--- config.mk ---
export PLATFORM = ihp-sg13g2
export DESIGN_NAME = pri_encoder
export DESIGN_NICKNAME = d
export VERILOG_FILES = /design/src/rtl/pri_encoder.sv
export SDC_FILE = /design/constraint.sdc
export NUM_CORES = 1
export LEC_CHECK = 0
export ABC_AREA = 1
export BUFFER_PORTS_ARGS = -buffer_cell sg13g2_buf_4
export CAP_MARGIN = 20
export CORE_AREA = 17 17 80 83
export CTS_CLUSTER_SIZE = 4
export DETAILED_ROUTE_END_ITERATION = 7
export DIE_AREA = 0 0 97 100
export PLACE_DENSITY = 0.3
export SYNTH_ARGS = -nofsm -noshare
export SYNTH_HDL_FRONTEND = slang
export SYNTH_SLANG_ARGS = --single-unit
--- constraint.sdc ---
create_clock -name clk -period 1 [get_ports clk]
set_clock_uncertainty 0.15 [all_clocks]
set_input_delay 0.1 -clock clk [delete_from_list [all_inputs] [get_ports clk]]
set_output_delay 0.1 -clock clk [all_outputs]
set_load 0.01 [all_outputs]
--- src/rtl/pri_encoder.sv ---
// Registered priority encoder: reports the index of the highest set request
// bit one clock after sampling, with a valid flag and a zero address when idle.
module pri_encoder #(
  parameter int unsigned WIDTH  = 8,
  parameter int unsigned ADDR_W = 3
) (
  input  logic              clk,
  input  logic              rst_n,
  input  logic              ena,
  input  logic [WIDTH-1:0]  din_vec,
  output logic              oe,
  output logic [ADDR_W-1:0] addr_vec
);

  // Elaboration-time parameter sanity checks
  generate
    if (WIDTH < 2) begin : g_bad_width
      $error("pri_encoder: WIDTH must be at least 2");
    end
    if (ADDR_W != $clog2(WIDTH)) begin : g_bad_addr_w
      $error("pri_encoder: ADDR_W must equal ceil(log2(WIDTH))");
    end
  endgenerate

  logic              oe_d;
  logic              oe_q;
  logic [ADDR_W-1:0] addr_d;
  logic [ADDR_W-1:0] addr_q;

  // Ascending scan: a later (higher) set bit overrides any lower one
  always_comb begin
    oe_d   = 1'b0;
    addr_d = '0;
    if (ena) begin
      for (int unsigned i = 0; i < WIDTH; i++) begin
        if (din_vec[i]) begin
          oe_d   = 1'b1;
          addr_d = ADDR_W'(i);
        end
      end
    end
  end

  always_ff @(posedge clk or negedge rst_n) begin
    if (!rst_n) begin
      oe_q   <= 1'b0;
      addr_q <= '0;
    end else begin
      oe_q   <= oe_d;
      addr_q <= addr_d;
    end
  end

  assign oe       = oe_q;
  assign addr_vec = addr_q;

endmodule

--- ihp-sg13g2_excerpts/config.mk ---
# Excerpt of ihp-sg13g2/config.mk
# The design's config.mk overrides what is set with ?=.
export DONT_USE_CELLS += \
sg13g2_lgcp_1 \
sg13g2_sighold \
sg13g2_slgcp_1 \
sg13g2_dfrbp_2
export CORE_MARGIN ?= 17.5
export PLACE_DENSITY ?= 0.65
export MIN_ROUTING_LAYER    ?= Metal2
export MAX_ROUTING_LAYER    ?= Metal5
--- ihp-sg13g2_excerpts/tech.lef ---
# Excerpt of ihp-sg13g2/lef/sg13g2_tech.lef
LAYER Metal2
  TYPE ROUTING ;
  DIRECTION VERTICAL ;
  PITCH 0.48 ;
  WIDTH 0.20 ;
END Metal2
LAYER Metal3
  TYPE ROUTING ;
  DIRECTION HORIZONTAL ;
  PITCH 0.42 ;
  WIDTH 0.20 ;
END Metal3
LAYER Metal4
  TYPE ROUTING ;
  DIRECTION VERTICAL ;
  PITCH 0.48 ;
  WIDTH 0.20 ;
END Metal4
LAYER Metal5
  TYPE ROUTING ;
  DIRECTION HORIZONTAL ;
  PITCH 0.42 ;
  WIDTH 0.20 ;
END Metal5
# Excerpt of ihp-sg13g2/lef/sg13g2_stdcell.lef
SITE CoreSite
  CLASS CORE ;
  SIZE 0.48 BY 3.78 ;
END CoreSite
--- ihp-sg13g2_excerpts/setRC.tcl ---
# Excerpt of ihp-sg13g2/setRC.tcl
# kohm/um and pF/um, for estimates until the routed wires are extracted.
set_layer_rc -layer Metal2 -resistance 2.53519E-03 -capacitance 1.69121E-04
set_layer_rc -layer Metal3 -resistance 1.54329E-03 -capacitance 1.82832E-04
set_layer_rc -layer Metal4 -resistance 6.31424E-04 -capacitance 1.66454E-04
set_layer_rc -layer Metal5 -resistance 6.84051E-04 -capacitance 8.57431E-05
set_wire_rc -signal -resistance 2.07259E-03 -capacitance 1.73072E-04
set_wire_rc -clock -resistance 2.48603E-03 -capacitance 1.44812E-04
--- ihp-sg13g2_excerpts/cells.lib ---
/* Parts of the Liberty data used for synthesis and timing (excerpt, values as in the source). It
   holds, for a selection of cell families, the type with the most total area after synthesis of the
   first run. Some cells of the worst setup path after layout of the first run are included. Some of
   that path's arcs have their delay table, in full. Other cells, attributes and tables are omitted.
   */
/* ihp-sg13g2/lib/sg13g2_stdcell_typ_1p20V_25C.lib */
library (sg13g2_stdcell_typ_1p20V_25C) {
  delay_model : table_lookup;
  capacitive_load_unit (1,pf);
  leakage_power_unit : "1pW";
  time_unit : "1ns";
  voltage_unit : "1V";
  nom_temperature : 25;
  nom_voltage : 1.2;
  operating_conditions (sg13g2_stdcell_typ_1p20V_25C) {
    process : 1;
    temperature : 25;
    voltage : 1.2;
  }
  lu_table_template (TIMING_DELAY_7x7ds1) {
    variable_1 : input_net_transition;
    variable_2 : total_output_net_capacitance;
  }
  cell (sg13g2_and2_1) {
    area : 9.072;
    pin (X) {
      direction : "output";
      function : "(A*B)";
      max_capacitance : 0.3;
      timing () {
        related_pin : "B";
        timing_sense : positive_unate;
        timing_type : combinational;
        cell_rise (TIMING_DELAY_7x7ds1) {
          index_1 ("0.0186, 0.0966, 0.174, 0.3294, 0.6408, 1.263, 2.5074");
          index_2 ("0.001, 0.0234, 0.039, 0.0648, 0.108, 0.18, 0.3");
          values ( \
            "0.0708644, 0.139707, 0.183297, 0.254913, 0.374553, 0.573992, 0.906072", \
            "0.101782, 0.171414, 0.21506, 0.286705, 0.406499, 0.60576, 0.938076", \
            "0.12286, 0.19369, 0.237393, 0.309169, 0.428788, 0.628273, 0.960245", \
            "0.153264, 0.226618, 0.270243, 0.341977, 0.461873, 0.661303, 0.993491", \
            "0.194895, 0.275986, 0.319144, 0.390797, 0.510158, 0.709518, 1.04161", \
            "0.249501, 0.343695, 0.388548, 0.460117, 0.57928, 0.778562, 1.11102", \
            "0.321032, 0.436225, 0.485923, 0.559083, 0.679413, 0.879465, 1.2122" \
          );
        }
      }
    }
    pin (A) {
      direction : "input";
      capacitance : 0.00254256;
    }
    pin (B) {
      direction : "input";
      capacitance : 0.00253612;
    }
  }
  cell (sg13g2_dfrbpq_1) {
    area : 48.9888;
    cell_leakage_power : 510.516;
    pin (Q) {
      direction : "output";
      function : "IQ";
      max_capacitance : 0.3;
    }
    pin (CLK) {
      direction : "input";
      capacitance : 0.00276968;
    }
    pin (D) {
      direction : "input";
      capacitance : 0.00141962;
    }
    pin (RESET_B) {
      direction : "input";
      capacitance : 0.00508666;
    }
    ff (IQ,IQN) {
      clear : "RESET_B'";
      clocked_on : "CLK";
      next_state : "D";
    }
  }
  cell (sg13g2_dlygate4sd3_1) {
    area : 16.3296;
    pin (X) {
      direction : "output";
      function : "A";
      max_capacitance : 0.3;
      timing () {
        related_pin : "A";
        timing_sense : positive_unate;
        timing_type : combinational;
        cell_fall (TIMING_DELAY_7x7ds1) {
          index_1 ("0.0186, 0.0966, 0.174, 0.3294, 0.6408, 1.263, 2.5074");
          index_2 ("0.001, 0.0234, 0.039, 0.0648, 0.108, 0.18, 0.3");
          values ( \
            "0.35893, 0.437052, 0.476526, 0.536837, 0.634141, 0.794506, 1.061", \
            "0.402075, 0.480173, 0.51913, 0.579847, 0.677245, 0.837373, 1.10383", \
            "0.438218, 0.516379, 0.555918, 0.616099, 0.71346, 0.873871, 1.14025", \
            "0.499116, 0.577275, 0.61644, 0.677031, 0.774362, 0.93469, 1.20117", \
            "0.593103, 0.671387, 0.710501, 0.770994, 0.868489, 1.02876, 1.29527", \
            "0.727564, 0.805561, 0.84478, 0.905353, 1.00285, 1.16316, 1.42966", \
            "0.90967, 0.988401, 1.02775, 1.08858, 1.18601, 1.34632, 1.61288" \
          );
        }
      }
    }
    pin (A) {
      direction : "input";
      capacitance : 0.00150175;
    }
  }
  cell (sg13g2_inv_1) {
    area : 5.4432;
    cell_leakage_power : 63.0032;
    pin (Y) {
      direction : "output";
      function : "!(A)";
      max_capacitance : 0.3;
    }
    pin (A) {
      direction : "input";
      capacitance : 0.00286745;
    }
  }
  cell (sg13g2_nand2_2) {
    area : 10.8864;
    cell_leakage_power : 160.595;
    pin (Y) {
      direction : "output";
      function : "!(A*B)";
      max_capacitance : 0.6;
    }
    pin (A) {
      direction : "input";
      capacitance : 0.00559162;
    }
    pin (B) {
      direction : "input";
      capacitance : 0.00571313;
    }
  }
  cell (sg13g2_nor2_1) {
    area : 7.2576;
    cell_leakage_power : 82.9235;
    pin (Y) {
      direction : "output";
      function : "!(A+B)";
      max_capacitance : 0.3;
      timing () {
        related_pin : "B";
        timing_sense : negative_unate;
        timing_type : combinational;
        cell_rise (TIMING_DELAY_7x7ds1) {
          index_1 ("0.0186, 0.0966, 0.174, 0.3294, 0.6408, 1.263, 2.5074");
          index_2 ("0.001, 0.0234, 0.039, 0.0648, 0.108, 0.18, 0.3");
          values ( \
            "0.0354437, 0.167884, 0.257977, 0.406183, 0.654438, 1.06774, 1.75696", \
            "0.0583183, 0.203188, 0.293381, 0.442158, 0.690831, 1.10461, 1.79402", \
            "0.0706742, 0.236449, 0.327929, 0.476635, 0.725244, 1.14, 1.82824", \
            "0.0875366, 0.294866, 0.395804, 0.54924, 0.798443, 1.21217, 1.90141", \
            "0.110238, 0.382659, 0.507416, 0.682432, 0.944948, 1.36212, 2.05097", \
            "0.139966, 0.503209, 0.664244, 0.885028, 1.19355, 1.64636, 2.34522", \
            "0.178398, 0.659607, 0.878351, 1.16965, 1.5666, 2.11326, 2.89652" \
          );
        }
      }
    }
    pin (A) {
      direction : "input";
      capacitance : 0.00304068;
    }
    pin (B) {
      direction : "input";
      capacitance : 0.00291906;
    }
  }
}
## Word level (Yosys, flattened, before mapping)

Index checks and enable logic that the tools add are counted.

- Bits in registers: 4
- Output and inout bits: 4

- Mux-type cells: 17

Operators by type and width:

| kind | number |
|---|---|
| 2-to-1 mux 3 bit | 7 |
| 2-to-1 mux 1 bit | 10 |

## Depth between registers and ports, before layout

Gate-level depths: netlist of the first run.

- Word-level depth: 9
- Gate-level depth with buffers: 7

## Least setup slack after synthesis of the first run

Ideal clock, no wire load.

- Kind: input to register
- From: in din_vec[2]
- To: reg addr_q[0] (netlist: addr_vec[0])
- Stages: 7
- Path buffers: 0
- Path slack: 0.389 ns
- Data arrival time: 0.339 ns
- Setup time: 0.121 ns
- Path through: inv_4 -> nand2_2 -> nand2_2 -> nand2_2 -> nand2_2 -> nand2_2 -> a21oi_2

- Cells in the longest elaborated chain, start to end: 7

RTL lines:

| element | RTL line | source |
|---|---|---|
| start: declaration | 10 | `input logic [WIDTH-1:0] din_vec,` |
| 2-to-1 mux 3 bit (6 in a row) | 36 | `if (din_vec[i]) begin` |
| 2-to-1 mux 3 bit | 34 | `if (ena) begin` |
| named net addr_d[0] | 27 | `logic [ADDR_W-1:0] addr_d;` |
| end signal: assignment | 50 | `addr_q <= addr_d;` |
| end: declaration | 28 | `logic [ADDR_W-1:0] addr_q;` |

The timed path passes the listed nets, and every way through them passes these cells.

## Worst setup path after layout of the first run

- From: in din_vec[7]
- To: reg oe_q (netlist: oe)

- Cells in the longest elaborated chain, start to end: 2

RTL lines:

| element | RTL line | source |
|---|---|---|
| 2-to-1 mux 1 bit | 36 |  |
| 2-to-1 mux 1 bit | 34 |  |
| named net oe_d | 25 | `logic oe_d;` |
| end signal: assignment | 46 | `oe_q <= 1'b0;` |
| end signal: assignment | 49 | `oe_q <= oe_d;` |
| end: declaration | 26 | `logic oe_q;` |

The timed path passes the listed nets, and every way through them passes these cells.

## Cells and area after synthesis of the first run, for the excerpt's cell types

Instances and area:

| library cell | number | total area (um^2) |
|---|---|---|
| dfrbpq_1 | 4 | 196.0 |
| nand2_2 | 5 | 54.4 |
| inv_1 | 6 | 32.7 |
| nor2_1 | 3 | 21.8 |
| and2_1 | 1 | 9.1 |
| other types (5) | 6 | 63.5 |
| all cells | 25 | 377.4 |

## Cell delays on the worst setup path of the routed design of the first run

Loads are pin plus wire capacitance. Wire resistance can move a delay away from a plain table lookup.

- Kind: input to register
- Input arrival: 0.1000 ns

Arcs:

| library cell | arc | edges | wire delay to the input (ns) | input slew (ns) | fanout | output load (pF) | cell delay (ns) |
|---|---|---|---|---|---|---|---|
| dlygate4sd3_1 | A to X | fall to fall | 0.0000 | 0.0001 | 1 | 0.0064 | 0.3674 |
| buf_4 | A to X | fall to fall | 0.0001 | 0.0461 | 2 | 0.0067 | 0.0796 |
| nor2_1 | B to Y | fall to rise | 0.0000 | 0.0214 | 2 | 0.0074 | 0.0742 |
| and2_1 | B to X | rise to rise | 0.0000 | 0.0765 | 2 | 0.0080 | 0.1154 |
| a21oi_1 | A2 to Y | rise to fall | 0.0001 | 0.0456 | 1 | 0.0032 | 0.0634 |

- Data arrival time: 0.8002 ns
- Data required time: 0.8592 ns
- Path slack: 0.0589 ns

==> results of run 1 <==
[cell families after synthesis]
kind of cell,count (synthesis),synth area share [%]
compound gates,4,11.06
buf+inv,7,11.54
flops,4,51.92
simple gates,10,25.48
[sequential cells by signal, summed over array words and instances (netlist names)]
name      flops
addr_vec      3
oe            1
[routing by layer]
layer	share of wire, %	wire, um	vias to the layer above	global-route usage, %
Metal1	-	-	118	-
Metal4	0	0	0	0
Metal2	38	360	86	3.197
Metal5	0	0	-	0
Metal3	61	576	0	3.038
[metrics by stage]
stage               util [%]  instances
floorplan                  -         25
global placement       15.38         39
detailed placement     15.38         39
CTS                    16.54         43
global route           16.97         44
finish                 16.97         44
[worst paths after layout]
check                            from                    end  slack [ps]
max in group asynchronous       rst_n  addr_vec[0]$_DFF_PN0_         310
min                               ena  addr_vec[0]$_DFF_PN0_          20
max                        din_vec[7]           oe$_DFF_PN0_          60
min in group asynchronous       rst_n  addr_vec[1]$_DFF_PN0_         370
[cell usage in the layout, fill, tap and decap left out, types with 2 or more instances in the layout]
cell / count
nand2_2: 5
buf_4: 14
dfrbpq_1: 4
inv_1: 6
buf_2: 3
nor2_1: 3
dlygate4sd3_1: 2
a21oi_1: 2
[Yosys cell counts]
master    n  area [um2]
o21ai_1   1       9.072
inv_4     1       10.89
nand2_2   5       54.43
nor2_1    3       21.77
inv_1     6       32.66
and2_1    1       9.072
a21oi_1   2       18.14
dfrbpq_1  4       196.0
nor4_1    1       10.89
a21oi_2   1       14.52
[area by class of cell]
type,instances,area (um2)
Timing Repair Buffer,16,235.9
Multi-Input combinational cell,14,137.9
Clock buffer,3,27.22
Fill cell,281,3133
Inverter,7,43.55
Sequential cell,4,196.0
[critical path: stages]
cell and delay (ps):
dlygate4sd3_1 370, buf_4 80, nor2_1 70, and2_1 120
a21oi_1 60
[where the power goes]
part           switching, mW  internal (mW)  total (mW)
sequential           0.00161          0.223       0.225
clock                 0.0375         0.0584      0.0961
combinational         0.0237         0.0386      0.0623
[what timing repair did]
item / CTS / global route
hold buffers: 1 / 1
hold endpoints to repair: 1 / 2
gates resized for setup: 0 / 0
==> qor.txt, run 1 <==
WORST HOLD PATH
--------------------------------------------------------------------------------
Worst hold path stage count                                                    3
Classification of the worst-slack hold path                         primary input to flip-flop

TIMING
--------------------------------------------------------------------------------
Time the final worst path needs with I/O delays and setup               941.1 ps
WHS                                                                     21.70 ps
Number of max-fanout violations in the final report                            0
Worst path setup slack after routing                                    58.93 ps
Final hold violation count                                                     0
Setup violations, final                                                        0
RSZ-0062 raised after global routing                                          no
Max-slew violation count                                                       0
Final critical-path share of the clock period                             94.11%
Final TNS setup                                                             0 ps
F_max                                                                  1.063 GHz
Pin slew with the least headroom to its limit                           151.3 ps
Max-slew headroom                                                         93.97%

DRT
--------------------------------------------------------------------------------
Routed WL                                                                 937 um
Initial DRC Count                                                              2
Length of the first detailed-routing pass in iterations                        2
# DRC                                                                          0
DR vias/cell                                                               4.636
Total number of vias                                                         204
Post-DR wirelength/cell                                                 21.30 um
ANT nets after route                                                           0

CLOCK NETWORK
--------------------------------------------------------------------------------
Post-CTS repair timing setup buffer count                                      0
Bufs on Longest Clock Path                                                     2
Clock tree root buffer cell                                                buf_2
Number of buffers inserted during clock tree synthesis                         3
Clock sinks                                                                    4
CTS tree                                                                    done
Maximum level of the CTS H-tree                                                1
Clock-pin slew on the worst setup and hold paths                           30 ps

GRT
--------------------------------------------------------------------------------
Largest net degree at the start of global routing                              5
Wire length of the first global-routing pass                             1440 um
Number of antenna violations at the first check in global routing              0
Residual overflow from global routing                                          0
Vias in the first global route                                               232
Total global routing track utilization                                    1.560%

FLOORPLANNING
--------------------------------------------------------------------------------
Number of ports placed on the die boundary                                    15
Die Outline Area                                                        9700 um2
Die extent in y                                                           100 um
Starting density of the core                                              10.00%
Well-tap cell count                                                            0
Area of the core                                                        3774 um2
Die X                                                                      97 um
Row count                                                                     16

LOGIC SYNTHESIS
--------------------------------------------------------------------------------
Synthesized area per cell                                              15.10 um2
Number of distinct library cells after synthesis                              10
Warning count from the yosys run                                               1
Part of the Yosys area used for sequential elements                       51.92%
Synth Net Count                                                               36
Netlist area before placement                                          377.4 um2
Number of standard cells after synthesis                                      25
Synthesis-stage register bit count                                             4

PWR
--------------------------------------------------------------------------------
Maximum VDD drop                                                        1.289 mV
Leak Pwr                                                                199.0 nW
Post-layout power                                                       383.1 uW
Power density of the placed cells                                   598.2 nW/um2

WORST SETUP PATH
--------------------------------------------------------------------------------
Endpoint kind of the worst setup timing path                           flip-flop
Class of the most critical setup path                               primary input to flip-flop
Data required time of the critical path                                   860 ps
Crit Path Max Fanout                                                           2
CP arrival                                                                800 ps
Critical Path Start Type                                            primary input

FINISH
--------------------------------------------------------------------------------
Area overhead of the layout relative to synthesis                         69.71%
# nets final                                                                  57
Final non-filler cell area                                             640.5 um2
Number of diodes added for antenna fixing                                      0
Fraction of layout instances using a drive strength above 1               54.55%

PLACED DESIGN
--------------------------------------------------------------------------------
Worst slack at placement                                                266.2 ps
Placement Cell Area                                                    580.6 um2
Placed wire-length estimate after detailed placement                    814.9 um
Final estimated routing congestion in global placement                    0.5125
Port bufs                                                                     14

RUN
--------------------------------------------------------------------------------
Max-cap check violation count                                                  0

STATUS
--------------------------------------------------------------------------------
Status                                                                 completed

No activity file was read; power rests on OpenSTA's default activity.
==> run 2: changes to the inputs <==
==> constraint.sdc (replaced) <==
create_clock -name clk -period 1 [get_ports clk]
set_clock_uncertainty 0.15 [all_clocks]
set_input_delay 0 -clock clk [delete_from_list [all_inputs] [get_ports clk]]
set_output_delay 0 -clock clk [all_outputs]
set_load 0.01 [all_outputs]
==> qor.txt, run 2 (same netlist as run 1, synthesis figures left out) <==
STATUS
--------------------------------------------------------------------------------
Status                                                                 completed

WORST SETUP PATH
--------------------------------------------------------------------------------
Worst-path cell chain                                               dlygate4sd3_1, buf_4, inv_4, nand2_2, nand2_2, nand2_2, nand2_2, nand2_2, a21oi_2
Class of the most critical setup path                               primary input to flip-flop
Critical Path Start Type                                            primary input
Critical path's largest stage delay                                       360 ps
Most used cell along the critical path                                   nand2_2
CP arrival                                                                710 ps
Cell with the largest stage delay on the worst path                 dlygate4sd3_1
Crit Path Max Fanout                                                           3
Data required time of the critical path                                   860 ps
Endpoint kind of the worst setup timing path                           flip-flop

FINISH
--------------------------------------------------------------------------------
Total area of multi-input combinational cells                          137.9 um2
Most frequent cells in the layout                                   14 x buf_4, 10 x dlygate4sd3_1, 6 x inv_1
Number of diodes added for antenna fixing                                      0
Area taken by flip-flops and latches                                   196.0 um2
Core Util, Final                                                          20.43%
# nets final                                                                  65
Area overhead of the layout relative to synthesis                         104.3%
Max reg flops                                                                  3
Post-route insts no fill                                                      52
Leading cell type in the layout, fill and taps excluded                    buf_4
Fraction of layout instances using a drive strength above 1               46.15%
Filler cells                                                                 277

TIMING
--------------------------------------------------------------------------------
Pin slew with the least headroom to its limit                           145.2 ps
RSZ-0062 raised after global routing                                          no
Final hold violation count                                                     0
F_max                                                                  1.176 GHz
Final TNS setup                                                             0 ps
Final critical-path share of the clock period                             85.03%
Max-slew headroom                                                         94.21%
Time the final worst path needs with I/O delays and setup               850.3 ps
Setup violations, final                                                        0
Max-slew violation count                                                       0
Number of max-fanout violations in the final report                            0

CLOCK NETWORK
--------------------------------------------------------------------------------
Clock-pin slew on the worst setup and hold paths                           30 ps
Post-cts repair resize count                                                   0
Maximum level of the CTS H-tree                                                1
Clock sinks                                                                    4
Bufs on Longest Clock Path                                                     2
Number of buffers inserted by hold repair at cts                              10
Number of buffers inserted during clock tree synthesis                         3
Post-CTS repair timing setup buffer count                                      0
CTS tree                                                                    done
Clock tree root buffer cell                                                buf_2

DRT
--------------------------------------------------------------------------------
Length of the first detailed-routing pass in iterations                        2
DR vias/cell                                                               4.327
Post-DR wirelength/cell                                                 18.23 um
Total number of vias                                                         225
Initial DRC Count                                                             14
ANT nets after route                                                           0
# DRC                                                                          0
Routed WL                                                                 948 um

PWR
--------------------------------------------------------------------------------
Power density of the placed cells                                   519.6 nW/um2
Leak Pwr                                                                193.1 nW
Maximum VDD drop                                                       0.6478 mV
Post-layout power                                                       400.7 uW

PLACED DESIGN
--------------------------------------------------------------------------------
Placed wire-length estimate after detailed placement                      798 um
Instance count after placement with tap cells included                        39
Port bufs                                                                     14
Final estimated routing congestion in global placement                    0.5164

GRT
--------------------------------------------------------------------------------
Largest net degree at the start of global routing                              5
Vias in the first global route                                               267
Residual overflow from global routing                                          0
Wire length of the first global-routing pass                             1598 um
Number of antenna violations at the first check in global routing              0
Total global routing track utilization                                    1.716%

WORST HOLD PATH
--------------------------------------------------------------------------------
Classification of the worst-slack hold path                         flip-flop to output port
Worst hold path stage count                                                    1
Hold EP                                                              addr_vec[1]
Hold path startpoint                                                addr_vec[1]$_DFF_PN0_

FLOORPLANNING
--------------------------------------------------------------------------------
Area of the core                                                        3774 um2
Die Outline Area                                                        9700 um2
Row count                                                                     16
Well-tap cell count                                                            0
Die extent in y                                                           100 um
Die X                                                                      97 um
Starting density of the core                                              10.00%
Number of ports placed on the die boundary                                    15

RUN
--------------------------------------------------------------------------------
Max-cap check violation count                                                  0

==> run 2: per-layer routing <==
metal | track usage, % | vias to the layer above | routed length (um) | share of wire, %
Metal1 | - | 132 | - | -
Metal2 | 3.836 | 93 | 430 | 45
Metal5 | 0 | - | 0 | 0
Metal4 | 0 | 0 | 0 | 0
Metal3 | 3.114 | 0 | 517 | 55
==> run 2: worst max-delay path, delay by kind of cell <==
kind | cells | cell delay [ps]
buffers and inverters | 3 | 470
AND/OR/NAND/NOR | 5 | 180
AO/OA/AOI/OAI | 1 | 50
==> run 2: metrics by stage <==
| stage | hold slack [ps] | area [um2] | setup WS, ps |
|---|---|---|---|
| final | 221.7 | 771.1 | 149.7 |
| after global routing | 251.6 | 771.1 | 121.8 |
| after CTS | 230.6 | 771.1 | 144.3 |
| after detailed placement | 37.64 | 580.6 | 384.7 |
| after global placement | 34.15 | 580.6 | 373.5 |
| after floorplan | -52.99 | 377.4 | 489.4 |
==> run 2: power breakdown <==
| group | internal (mW) | switching (mW) |
|---|---|---|
| Sequential | 0.223 | 0.00165 |
| Clock | 0.0583 | 0.0359 |
| Combinational | 0.0552 | 0.0262 |
| Total | 0.337 | 0.0637 |
==> run 2: worst max path at each step <==
| stage | start | to | slack [ps] |
|---|---|---|---|
| after floorplan | din_vec[2] | addr_vec[0]$_DFF_PN0_ | 490 |
| after global placement | din_vec[4] | oe$_DFF_PN0_ | 370 |
| after detailed placement | din_vec[2] | addr_vec[0]$_DFF_PN0_ | 380 |
| after CTS | din_vec[2] | addr_vec[0]$_DFF_PN0_ | 140 |
| after global routing | din_vec[5] | oe$_DFF_PN0_ | 120 |
| final | din_vec[2] | addr_vec[0]$_DFF_PN0_ | 150 |
==> run 2: final cells by class <==
type | count | area share (%)
Timing Repair Buffer | 24 | 47.53
Clock buffer | 3 | 3.529
Multi-Input combinational cell | 14 | 17.88
Sequential cell | 4 | 25.41
Inverter | 7 | 5.647
==> run 3: changes to the inputs <==
--- a/config.mk
+++ b/config.mk
@@ -13,6 +13,7 @@
 export DETAILED_ROUTE_END_ITERATION = 7
 export DIE_AREA = 0 0 97 100
 export PLACE_DENSITY = 0.3
+export RECOVER_POWER = 100
 export SYNTH_ARGS = -nofsm -noshare
 export SYNTH_HDL_FRONTEND = slang
 export SYNTH_SLANG_ARGS = --single-unit
==> qor.txt, run 3 (same netlist as run 1, synthesis figures left out) <==
TIMING
--------------------------------------------------------------------------------
Time the final worst path needs with I/O delays and setup               875.3 ps
Setup violations, final                                                        0
Final TNS setup                                                             0 ps
Max-slew violation count                                                       0
F_max                                                                  1.142 GHz
Number of max-fanout violations in the final report                            0
Pin slew with the least headroom to its limit                           142.8 ps
Final critical-path share of the clock period                             87.53%
Worst path setup slack after routing                                    124.7 ps
Final hold violation count                                                     0
Max-slew headroom                                                         94.31%
RSZ-0062 raised after global routing                                          no

GRT
--------------------------------------------------------------------------------
Vias in the first global route                                               267
Number of antenna violations at the first check in global routing              0
Wire length of the first global-routing pass                             1598 um
Total global routing track utilization                                    1.716%
Residual overflow from global routing                                          0
Largest net degree at the start of global routing                              5

DRT
--------------------------------------------------------------------------------
Post-DR wirelength/cell                                                 18.27 um
DR vias/cell                                                               4.327
Total number of vias                                                         225
ANT nets after route                                                           0
Length of the first detailed-routing pass in iterations                        2
Routed WL                                                                 950 um
# DRC                                                                          0
Initial DRC Count                                                             14

CLOCK NETWORK
--------------------------------------------------------------------------------
Post-cts repair resize count                                                   0
Number of buffers inserted during clock tree synthesis                         3
Clock tree root buffer cell                                                buf_2
Bufs on Longest Clock Path                                                     2
Clock-pin slew on the worst setup and hold paths                           30 ps
Maximum level of the CTS H-tree                                                1
Clock sinks                                                                    4
CTS tree                                                                    done

FINISH
--------------------------------------------------------------------------------
Max reg flops                                                                  3
Number of diodes added for antenna fixing                                      0
Final non-filler cell area                                             742.1 um2
Fraction of layout instances using a drive strength above 1               34.62%
Core Util, Final                                                          19.66%
Area overhead of the layout relative to synthesis                         96.63%
Leading cell type in the layout, fill and taps excluded             dlygate4sd3_1
# nets final                                                                  65
Most frequent cells in the layout                                   10 x dlygate4sd3_1, 8 x buf_4, 6 x inv_1

FLOORPLANNING
--------------------------------------------------------------------------------
Starting density of the core                                              10.00%
Well-tap cell count                                                            0
Die X                                                                      97 um
Area of the core                                                        3774 um2
Number of ports placed on the die boundary                                    15
Die extent in y                                                           100 um
Row count                                                                     16
Die Outline Area                                                        9700 um2

RUN
--------------------------------------------------------------------------------
Max-cap check violation count                                                  0

WORST HOLD PATH
--------------------------------------------------------------------------------
Classification of the worst-slack hold path                         flip-flop to output port

WORST SETUP PATH
--------------------------------------------------------------------------------
Critical Path Start Type                                            primary input
Endpoint kind of the worst setup timing path                           flip-flop
Crit Path Max Fanout                                                           3
Class of the most critical setup path                               primary input to flip-flop
CP arrival                                                                740 ps
Data required time of the critical path                                   860 ps

PWR
--------------------------------------------------------------------------------
Post-layout power                                                       393.5 uW
Maximum VDD drop                                                       0.7112 mV
Leak Pwr                                                                193.4 nW
Power density of the placed cells                                   530.3 nW/um2

PLACED DESIGN
--------------------------------------------------------------------------------
Worst slack at placement                                                384.7 ps
Placement Cell Area                                                    580.6 um2
Placed wire-length estimate after detailed placement                      798 um
Port bufs                                                                     14
Final estimated routing congestion in global placement                    0.5164

STATUS
--------------------------------------------------------------------------------
Status                                                                 completed

==> run 3: cell count changes in the layout (fill, tap and decap cells not counted), sizes merged <==
cell         change
buf              -2
dlygate4sd2      +2
==> run 3: repair_timing <==
item,in CTS,in global routing
endpoints found under the hold margin,8,0
hold buffers,10,0
setup buffers,0,0
==> run 3: worst paths after layout <==
check | startpoint | to | slack [ps] | cells past startpoint
max | din_vec[2] | addr_vec[0]$_DFF_PN0_ | 120 | 9
min | addr_vec[0]$_DFF_PN0_ | addr_vec[0] | 230 | 1
max in group asynchronous | rst_n | addr_vec[0]$_DFF_PN0_ | 370 | 2
min in group asynchronous | rst_n | addr_vec[1]$_DFF_PN0_ | 310 | 2
==> run 3: final cells by class <==
class / instances / area, um2
fill: 279 / 3032
timing repair buffer: 24 / 337.5
sequential: 4 / 196.0
multi-input combinational: 14 / 137.9
inverter: 7 / 43.55
clock buffer: 3 / 27.22
==> run 3: metrics by stage <==
stage	std cells	hold WS, ps
floorplan	25	-52.99
global placement	39	34.15
detailed placement	39	37.64
CTS	52	230.6
global route	52	264.1
finish	52	228.3
==> run 3: power by group <==
| group | switching, mW | total [mW] | internal, mW |
|---|---|---|---|
| combinational | 0.0260 | 0.0750 | 0.0490 |
| sequential | 0.000927 | 0.224 | 0.223 |
| clock | 0.0359 | 0.0945 | 0.0583 |
==> run 3: worst max-delay path, stage by stage <==
cell,delay (ps)
dlygate4sd3_1,350
buf_1,110
inv_4,30
nand2_2,40
nand2_2,30
nand2_2,40
nand2_2,30
nand2_2,40
a21oi_2,50
==> run 3: layer usage <==
layer | routed length [um] | up-vias | GRT usage, %
Metal3 | 513 | 0 | 3.114
Metal4 | 0 | 0 | 0
Metal5 | 0 | - | 0
Metal2 | 436 | 93 | 3.836
Metal1 | - | 132 | -
